<file path="config.mk">
export PLATFORM = asap7
export DESIGN_NAME = tx_gearbox
export DESIGN_NICKNAME = d
export VERILOG_FILES = /design/src/rtl/tx_gearbox.sv
export SDC_FILE = /design/constraint.sdc
export NUM_CORES = 1
export LEC_CHECK = 0
export BUFFER_PORTS_ARGS = -buffer_cell BUFx2_ASAP7_75t_R
export CAP_MARGIN = 0
export CORE_UTILIZATION = 47
export CORNER = WC
export DETAILED_ROUTE_END_ITERATION = 10
export GPL_TIMING_DRIVEN = 0
export PLACE_DENSITY_LB_ADDON = 0.12
export SETUP_SLACK_MARGIN = 2.0
export SYNTH_ARGS = -nofsm -noshare
export SYNTH_HDL_FRONTEND = slang
export SYNTH_SLANG_ARGS = --single-unit
</file>
<file path="constraint.sdc">
# times in ps, capacitances in fF
create_clock -name clk -period 440 [get_ports clk]
set_clock_uncertainty 5 [all_clocks]
set_input_delay 132 -clock clk [delete_from_list [all_inputs] [get_ports clk]]
set_output_delay 132 -clock clk [all_outputs]
set_load 2 [all_outputs]
</file>
<file path="src/rtl/tx_gearbox.sv">
// 10GBASE-R TX gearbox: packs 66-bit blocks into a continuous 32-bit stream.
// Optional TX_GEARBOX_CHECK_EN adds a sticky invalid sync-header flag.
module tx_gearbox (
    input  logic        clk,
    input  logic        reset,
    input  logic        init_done,
    input  logic [31:0] idata,
    input  logic [1:0]  iheader,
    output logic        header_phase,
    output logic        pause,
    output logic [31:0] odata
`ifdef TX_GEARBOX_CHECK_EN
    ,
    output logic        header_err
`endif
);

    localparam logic [5:0] SEQ_LAST = 6'd32;

    logic        clr;
    logic [5:0]  seq;
    logic        half;
    logic [65:0] buf_q;
    logic [6:0]  cnt;
    logic [65:0] acc;
    logic [6:0]  acc_len;
    logic [65:0] merged;

    assign clr          = reset || !init_done;
    assign pause        = (seq == SEQ_LAST);
    assign header_phase = !half;

    always_comb begin
        acc     = '0;
        acc_len = '0;
        if (!pause) begin
            if (!half) begin
                acc     = {32'd0, idata, iheader};
                acc_len = 7'd34;
            end else begin
                acc     = {34'd0, idata};
                acc_len = 7'd32;
            end
        end
        // Residual never exceeds 32 bits, so the merge fits in 66 bits
        merged = buf_q | (acc << cnt);
    end

    always_ff @(posedge clk) begin
        if (clr) begin
            seq   <= '0;
            half  <= 1'b0;
            buf_q <= '0;
            cnt   <= '0;
            odata <= '0;
        end else begin
            seq   <= pause ? 6'd0 : seq + 6'd1;
            half  <= pause ? half : !half;
            odata <= merged[31:0];
            buf_q <= merged >> 32;
            cnt   <= cnt + acc_len - 7'd32;
        end
    end

`ifdef TX_GEARBOX_CHECK_EN
    always_ff @(posedge clk) begin
        if (clr) begin
            header_err <= 1'b0;
        end else if (!pause && !half &&
                     (iheader == 2'b00 || iheader == 2'b11)) begin
            header_err <= 1'b1;
        end
    end
`endif

endmodule

</file>
# Word-level counts from Yosys, hierarchy flattened
# Cells that the tools add are included.
[totals]
register_bits = 112
in_bits = 37
out_inout_bits = 34
word_cells = 20
[op_classes]
add_sub_neg = 3
n_eq_ne = 1
n_shift = 1
n_mux = 4
bitwise_logic = 1
reduce_logical = 4
[ops]
columns = ["cell", "n"]
rows = [
  ["$mux 66", 1],
  ["$or 66x66->66", 1],
  ["$shl 66x7->66", 1],
  ["$mux 34", 1],
  ["$add 7x7->7", 1],
  ["$sub 7x6->7 const B", 1],
  ["$add 6x1->6 const B", 1],
  ["$eq 6x6->1 const B", 1],
  ["$mux 6", 1],
  ["$logic_not 1->1", 2],
  ["$mux 2", 1],
  ["$reduce_or 2->1", 1],
  ["$logic_or 1x1->1", 1],
]

# Longest topological paths before layout
# Gate-level depths: netlist of run 1.
[logic_depth]
depth_word = 4
depth_mapped = 9
ltp_nobuf = 7

# Worst setup path after synthesis of run 1
# Ideal clock, no wire load.
[synth_path]
kind = "register to register"
startpoint = "register half"
endpoint = "register buf_q[28]"
setup_time_ps = 27.3
arrival_time_ps = 463.0
required_time_ps = 407.7
slack_ps = -55.3
stages_incl_launch_ff = 9
path_buffers = 2
synth_period_minus_slack_ps = 495.3
cell_sequence = "DFFHQNx1 INVx2 BUFx3 OA211x2 OR3x1 AO33x2 AOI211x1 AO32x1 BUFx3"
[synth_between]
elab_chain_len = 4
[synth_lines]
columns = ["element", "line_no", "rtl"]
rows = [
  ["start, declared", "22", "logic half;"],
  ["start signal, assigned", "58", "half <= pause ? half : !half;"],
  ["$mux 34", "37", "if (!half) begin"],
  ["$mux 66", "36", "if (!pause) begin"],
  ["$shl 66x7->66", "46", "merged = buf_q | (acc << cnt);"],
  ["$or 66x66->66", "46", ""],
  ["end signal, assigned", "60", "buf_q <= merged >> 32;"],
  ["end, declared", "23", "logic [65:0] buf_q;"],
]
# Every way passes these cells.
# A chain may end at the register's enable or synchronous reset.

# Worst setup path in the final report of run 1
[layout_path]
startpoint = "register half"
endpoint = "register buf_q[33]"
# The elaborated chain is that of the path after synthesis.

==> impl_summary.log, run 1 <==
INFO  metric finalMaxSlewViolations = 0
INFO  metric die_h = 15.7 um
INFO  metric clock_tree.root_cell = BUFx4_ASAP7_75t_R
INFO  metric globalRoute.totalOverflow = 0
INFO  metric crit_required = 505 ps
INFO  metric detailedRoute.firstIterationViolations = 205
INFO  metric cellLeakagePower = 1410 nW
INFO  metric cells_after_synthesis = 729
INFO  metric start_kind = flip-flop
INFO  metric synth_area_per_cell = 0.121 um2
INFO  metric wire_length_of_the_first_global_routing_pass = 3.72 mm
INFO  metric fin_cells = 959
INFO  metric fin_crit = 493 ps
INFO  metric max_freq = 2030 MHz
INFO  metric min_path_type = reg -> reg
INFO  metric clk_pin_slew_worst_paths = 39 ps
INFO  metric clk-insertion-delay-late = 96 ps
INFO  metric tritoncts = built
INFO  metric hold_violations = 0
INFO  metric synth_seq_area_share = 26.1%
INFO  metric synth_warnings = 1
INFO  metric nets = 891
INFO  metric portBuffers = 70
INFO  metric vias = 7799
INFO  metric grt_use_total = 12.1%
INFO  metric detail_routed_via_count_per_cell = 8.13
INFO  metric power-per-cell-area = 4180 nW/um2
INFO  metric post-route-cell-area = 105 um2
INFO  metric die_area = 247 um2
INFO  metric gp_routability_congestion = 0.674
INFO  metric initial_core_utilization = 47.9%
INFO  metric multi_input_combinational_cell_area = 57.4 um2
INFO  metric synth.distinct_cells = 46
INFO  metric detail_route.drc_violations = 0
INFO  metric ctsHtreeMaxLevel = 3
INFO  metric ant_nets = 0
INFO  metric tightestPinTransition = 142 ps
INFO  metric vdd_ir_drop_max = 1.37 mV
INFO  metric register_area = 23.1 um2
INFO  metric io_pins = 71
INFO  metric final_worst_path_setup_slack = -53.0 ps
INFO  metric highest_count_cells_in_the_layout_ignoring_fill_and_taps = 108 x BUFx2_ASAP7_75t_R, 78 x DFFHQNx1_ASAP7_75t_R, 74 x INVx1_ASAP7_75t_R
INFO  metric area_growth_syn_to_layout = 19.0%
INFO  metric layout_commonest_cell = BUFx2_ASAP7_75t_R
INFO  metric ys_ff_latch = 79
INFO  metric yosys.area.top_type = DFFHQNx1_ASAP7_75t_R
INFO  metric drt_pass1_iterations = 4
INFO  metric placed_area = 96.7 um2
INFO  metric wl_m4 = 287 um
INFO  metric timing.setup.critical_path_class = reg -> reg
INFO  metric maxCapViolCount = 0
INFO  metric cts_num_sinks = 79
INFO  metric worst_slew_margin_rel = 55.6%
INFO  metric final_core_utilization = 57.1%
INFO  metric total_wire_length = 2.53 mm
INFO  metric cts_max_path_buffers = 2
INFO  metric core_area = 184 um2
INFO  metric critical_path.max_fanout = 8
INFO  metric asr_flop_ratio_synth = 0%
INFO  metric antenna-diode-count = 0
INFO  metric synth_top_area_share = 26.1%
INFO  metric wire_per_inst = 2.64 um
INFO  metric crit_path_end_kind = flip-flop
INFO  metric routed_m3_length = 1.27 mm
INFO  metric setup-tns-final = -2106 ps
INFO  metric synth_area = 88.4 um2
INFO  metric drive_gt1_share = 45.8%
INFO  metric setup_repair_after_global_routing_missed_its_margin = yes
INFO  metric place.detailed.instances = 899
INFO  metric die_width = 15.7 um
INFO  metric first_global_vias = 6793
INFO  metric largest_net_degree_at_the_start_of_global_routing = 15
INFO  metric core.rowCount = 50
INFO  metric detailedPlace.worstSlack = -96.0 ps
INFO  metric detailed_place_hpwl = 2.01 mm
INFO  metric cts_inserted_buffers = 9
INFO  metric synth_ff_type = DFFHQNx1_ASAP7_75t_R
INFO  metric run_status = finished, violations left
INFO  metric report.power.total = 0.440 mW
INFO  metric m2Wirelength = 899 um
INFO  metric synth_area_leaders = DFFHQNx1_ASAP7_75t_R 26%, OA211x2_ASAP7_75t_R 8.2%, NAND2x1_ASAP7_75t_R 6.3%, OR3x1_ASAP7_75t_R 5.3%, AO21x1_ASAP7_75t_R 4.3%
INFO  metric filler_cell_count = 1011
INFO  metric failing_checks = setup timing
INFO  metric timing.final.setup_violations = 64
INFO  metric timing.final.crit_share = 112%
INFO  metric synthesis.nets = 766
INFO  metric worstPathArrival = 558 ps
INFO  metric fin_hold_ws = 61.5 ps
flip-flops by register name (all words and copies together) (netlist names):
| signal | cells |
|---|---|
| buf_q | 34 |
| odata | 32 |
| half | 1 |
| seq | 6 |
| cnt | 6 |
power by group:
part | total (mW) | switching [mW] | internal [mW] | leakage, nW
registers | 0.175 | 0.00144 | 0.173 | 206
clock network | 0.127 | 0.0612 | 0.0657 | 39.6
logic | 0.138 | 0.0715 | 0.0655 | 1160
critical path, cell delays in order (launching register included):
cell and delay (ps):
DFFHQNx2_ASAP7_75t_R 98, BUFx6f_ASAP7_75t_R 41, BUFx6f_ASAP7_75t_R 35, BUFx6f_ASAP7_75t_R 25, OA211x2_ASAP7_75t_R 57, OR3x1_ASAP7_75t_R 61
AO33x2_ASAP7_75t_R 67, AO211x2_ASAP7_75t_R 45, OAI22x1_ASAP7_75t_R 23
metal layers:
metal,global-route usage (%),part of all wire (%),vias up
M7,0,0,-
M6,0,0,0
M5,3.22,3.0,2
M4,3.48,11,81
M3,25.1,50,619
M2,26.6,36,4186
M1,-,-,2911
cells in the mapped netlist, types with 9 or more instances:
cell                  count
AND2x2_ASAP7_75t_R       28
AND3x1_ASAP7_75t_R       38
AO21x1_ASAP7_75t_R       43
AO221x1_ASAP7_75t_R       9
AOI211x1_ASAP7_75t_R     15
AOI21x1_ASAP7_75t_R      25
AOI221x1_ASAP7_75t_R     10
BUFx2_ASAP7_75t_R        37
BUFx3_ASAP7_75t_R        13
DFFHQNx1_ASAP7_75t_R     79
INVx1_ASAP7_75t_R        77
NAND2x1_ASAP7_75t_R      64
NOR2x1_ASAP7_75t_R       24
OA211x2_ASAP7_75t_R      62
OA21x2_ASAP7_75t_R       34
OAI22x1_ASAP7_75t_R      10
OR2x2_ASAP7_75t_R        13
OR3x1_ASAP7_75t_R        54
OR4x1_ASAP7_75t_R         9
area by class of cell:
class,count,area share [%]
plain buffers,50,5.29
clock buffers,12,1.68
clock inverters,4,0.360
inverters,79,3.39
multi-input cells,514,54.5
flip-flops and latches,79,21.9
well taps,100,2.77
repair buffers,120,10.0
repair inverters,1,0.0554
cells by family (layout without fill, tap and decap cells):
kind of cell,after synthesis,in the layout,share of synthesized area [%]
XOR/XNOR,6,6,1.09
flip-flops,79,79,26.1
AO/OA/AOI/OAI,264,264,38.1
AND/OR/NAND/NOR,244,244,25.0
buffers and inverters,136,266,9.70
path summary, 6_finish.rpt:
kind                   from         to  slack (ps)  cells past startpoint
setup / recovery       half  buf_q[33]         -53                      8
hold / removal    buf_q[16]  odata[16]          61                      1
setup reg to reg       half  buf_q[33]         -53                      8
hold reg to reg   buf_q[16]  odata[16]          61                      1
what timing repair did:
action                     4_1_cts  5_1_grt
hold buffers                     0        0
gates resized for setup         43       67
gates cloned                     3        5
pin swaps                       50       79
setup endpoints to repair       68       70
setup buffers                   29       16
No activity file was read; power rests on OpenSTA's default activity.
==> run 2: changes to the inputs <==
- PLACE_DENSITY: not set -> 0.68
- PLACE_DENSITY_LB_ADDON: 0.12 -> not set
- clock period: 440 -> 520 ps (I/O delays scaled with it)
==> run 2 against run 1 <==
The flow now finishes without violations; die area stayed put; sequential share of layout area increased by 0.83 points; register-to-register slack gained 61 ps; final cell count down 2.2%; global-route usage is 0.39 points lower; critical endpoint is now pause; largest cell class unchanged; largest power group unchanged.
==> impl_summary.log, run 2 (synthesized netlist as in run 1, its figures left out) <==
INFO  metric io_pins = 71 (unchanged)
INFO  metric timing.setup.critical_path_class = reg -> out (was reg -> reg)
INFO  metric rr_worst_depth = 8 (unchanged)
INFO  metric fin_crit = 514 ps
INFO  metric worst_slew_margin_rel = 48.9% (was 55.6%)
INFO  metric worst_setup_path_startpoint = seq[1] (was half)
INFO  metric start_kind = flip-flop (unchanged)
INFO  metric antenna-diode-count = 0 (unchanged)
INFO  metric core_area = 184 um2 (unchanged)
INFO  metric detail_routed_via_count_per_cell = 8.26 (was 8.13)
INFO  metric cpMaxStageDelayCell = DFFHQNx1_ASAP7_75t_R (was DFFHQNx2_ASAP7_75t_R)
INFO  metric tritoncts = built (unchanged)
INFO  metric post-route-cell-area = 101 um2 (was 105 um2)
INFO  metric first_global_vias = 6628 (was 6793)
INFO  metric maxCapViolCount = 0 (unchanged)
INFO  metric wire_per_inst = 2.61 um (was 2.64 um)
INFO  metric clk_pin_slew_worst_paths = 36 ps (was 39 ps)
INFO  metric vdd_ir_drop_max = 1.19 mV (was 1.37 mV)
INFO  metric cellLeakagePower = 1300 nW (was 1410 nW)
INFO  metric gp_routability_congestion = 0.675 (was 0.674)
INFO  metric end_of_the_worst_register_to_register_path = odata[31] (was buf_q[33])
INFO  metric most_common_cell_type_on_the_critical_path = BUFx6f_ASAP7_75t_R (unchanged)
INFO  metric critical_path.cell_chain = AND4x2 > NAND3x2 > INVx3 > BUFx6f > BUFx6f (was BUFx6f > BUFx6f > BUFx6f > OA211x2 > OR3x1 > AO33x2 > AO211x2 > OAI22x1)
INFO  metric min_path_type = reg -> reg (unchanged)
INFO  metric tightestPinTransition = 163 ps (was 142 ps)
INFO  metric cpPeakStageDelay = 93 ps (was 98 ps)
INFO  metric layout_commonest_cell = BUFx2_ASAP7_75t_R (unchanged)
INFO  metric power-per-cell-area = 3740 nW/um2 (was 4180 nW/um2)
INFO  metric fin_cells = 938 (was 959)
INFO  metric clock_tree.root_cell = BUFx4_ASAP7_75t_R (unchanged)
INFO  metric initial_core_utilization = 47.9% (unchanged)
INFO  metric cts_inserted_buffers = 9 (unchanged)
INFO  metric die_h = 15.7 um (unchanged)
INFO  metric detailed_place_hpwl = 1.98 mm (was 2.01 mm)
INFO  metric globalRoute.totalOverflow = 0 (unchanged)
INFO  metric die_width = 15.7 um (unchanged)
INFO  metric wire_length_of_the_first_global_routing_pass = 3.61 mm (was 3.72 mm)
INFO  metric timing.final.setup_violations = 0 (was 64)
INFO  metric grt_use_total = 11.7% (was 12.1%)
INFO  metric detail_route.drc_violations = 0 (unchanged)
INFO  metric critical_path_buf_inv_count = 3 (unchanged)
INFO  metric crit_required = 359 ps (was 505 ps)
INFO  metric cp.depth = 5 (was 8)
INFO  metric regToRegSetupSlack = 8 ps (was -53 ps)
INFO  metric capturing_instance_or_port_of_the_critical_path = pause (was buf_q[33])
INFO  metric final_core_utilization = 55.0% (was 57.1%)
INFO  metric detailedRoute.firstIterationViolations = 202 (was 205)
INFO  metric placed_area = 96.4 um2 (was 96.7 um2)
INFO  metric largest_reg_flops = 34 (unchanged)
INFO  metric finalMaxSlewViolations = 0 (unchanged)
INFO  metric place.detailed.instances = 899 (unchanged)
INFO  metric max_freq = 1950 MHz
INFO  metric cpLargestDelayFamily = flip-flops (was compound AO/OA/AOI/OAI gates)
INFO  metric drive_gt1_share = 42.0% (was 45.8%)
INFO  metric report.power.total = 0.379 mW (was 0.440 mW)
INFO  metric total_wire_length = 2.45 mm (was 2.53 mm)
INFO  metric crit_path_end_kind = primary output (was flip-flop)
INFO  metric core.rowCount = 50 (unchanged)
INFO  metric timing.final.crit_share = 98.8%
INFO  metric setup-tns-final = 0 ps (was -2106 ps)
INFO  metric worstPathArrival = 353 ps (was 558 ps)
INFO  metric regMostFlops = buf_q (unchanged)
INFO  metric filler_cell_count = 977 (was 1011)
INFO  metric top_regs = buf_q x34, odata x32 (unchanged)
INFO  metric largest_net_degree_at_the_start_of_global_routing = 14 (was 15)
INFO  metric portBuffers = 70 (unchanged)
INFO  metric cts_max_path_buffers = 2 (unchanged)
INFO  metric run_status = complete, no violations (was finished, violations left)
INFO  metric ctsHtreeMaxLevel = 3 (unchanged)
INFO  metric area_growth_syn_to_layout = 14.7% (was 19.0%)
INFO  metric die_area = 247 um2 (unchanged)
INFO  metric vias = 7745 (was 7799)
INFO  metric rr_startpoint = seq[1] (was half)
INFO  metric setup_repair_after_global_routing_missed_its_margin = yes (unchanged)
INFO  metric drt_pass1_iterations = 4 (unchanged)
INFO  metric cts.hold.buffers_added = 0 (unchanged)
INFO  metric nets = 870 (was 891)
INFO  metric ant_nets = 0 (unchanged)
INFO  metric highest_count_cells_in_the_layout_ignoring_fill_and_taps = 120 x BUFx2_ASAP7_75t_R, 78 x DFFHQNx1_ASAP7_75t_R, 76 x INVx1_ASAP7_75t_R (was 108 x BUFx2_ASAP7_75t_R, 78 x DFFHQNx1_ASAP7_75t_R, 74 x INVx1_ASAP7_75t_R)
INFO  metric critical_path.max_fanout = 3 (was 8)
INFO  metric clk-insertion-delay-late = 96 ps (about the same)
INFO  metric hold_violations = 0 (unchanged)
INFO  metric cts_num_sinks = 79 (unchanged)
run 2: worst min path at each step:
stage / slack [ps] / startpoint / end / depth (start not counted)
after floorplan: 64 / buf_q[16] / odata[16] / 1
after global placement: 65 / buf_q[16] / odata[16] / 1
after detailed placement: 65 / buf_q[16] / odata[16] / 1
after CTS: 60 / buf_q[16] / odata[16] / 1
after global routing: 65 / buf_q[16] / odata[16] / 1
final: 60 / buf_q[17] / odata[17] / 1
run 2: area by class of cell:
| type | count | area, um2 | share of cell area [%] |
|---|---|---|---|
| repair buffers | 93 | 7.01 | 6.92 |
| clock buffers | 15 | 2.52 | 2.49 |
| well taps | 100 | 2.92 | 2.88 |
| clock inverters | 1 | 0.0729 | 0.0719 |
| flip-flops and latches | 79 | 23.1 | 22.7 |
| plain buffers | 56 | 5.23 | 5.16 |
| multi-input cells | 515 | 57.1 | 56.3 |
| inverters | 79 | 3.53 | 3.48 |
run 2: worst reg2reg max path, stage delays in order (launching register included):
cell and delay (ps):
DFFHQNx1_ASAP7_75t_R 93, AND4x2_ASAP7_75t_R 68, BUFx2_ASAP7_75t_R 44, AO31x2_ASAP7_75t_R 50
BUFx4f_ASAP7_75t_R 46, OR3x1_ASAP7_75t_R 46, AND3x1_ASAP7_75t_R 54, NOR2x1_ASAP7_75t_R 32
AO222x2_ASAP7_75t_R 68
run 2: layer usage:
layer | vias up | global-route usage [%] | wire length, um
M5 | 0 | 3.40 | 106
M2 | 4062 | 26.5 | 857
M6 | 0 | 0 | 0
M4 | 111 | 3.03 | 303
M1 | 2872 | - | -
M3 | 700 | 23.7 | 1180
M7 | - | 0 | 0
run 2: repair_timing:
item	CTS	global route
pin swaps	7	13
gates cloned	0	1
gates resized for setup	11	13
setup endpoints to repair	10	16
setup buffers	12	11
run 2: power breakdown:
| part | switching [mW] | internal (mW) | leakage, nW |
|---|---|---|---|
| Sequential | 0.00143 | 0.146 | 206 |
| Combinational | 0.0579 | 0.0481 | 1040 |
| Clock | 0.0475 | 0.0766 | 50.3 |
| Total | 0.107 | 0.271 | 1300 |
run 2: through the flow:
| stage | worst slack, ps | hold slack, ps |
|---|---|---|
| after floorplan | 24.7 | 63.6 |
| after global placement | -32.5 | 65.0 |
| after detailed placement | -39.3 | 64.8 |
| after CTS | -10.4 | 60.3 |
| after global routing | -6.81 | 65.2 |
| final | 6.28 | 60.3 |
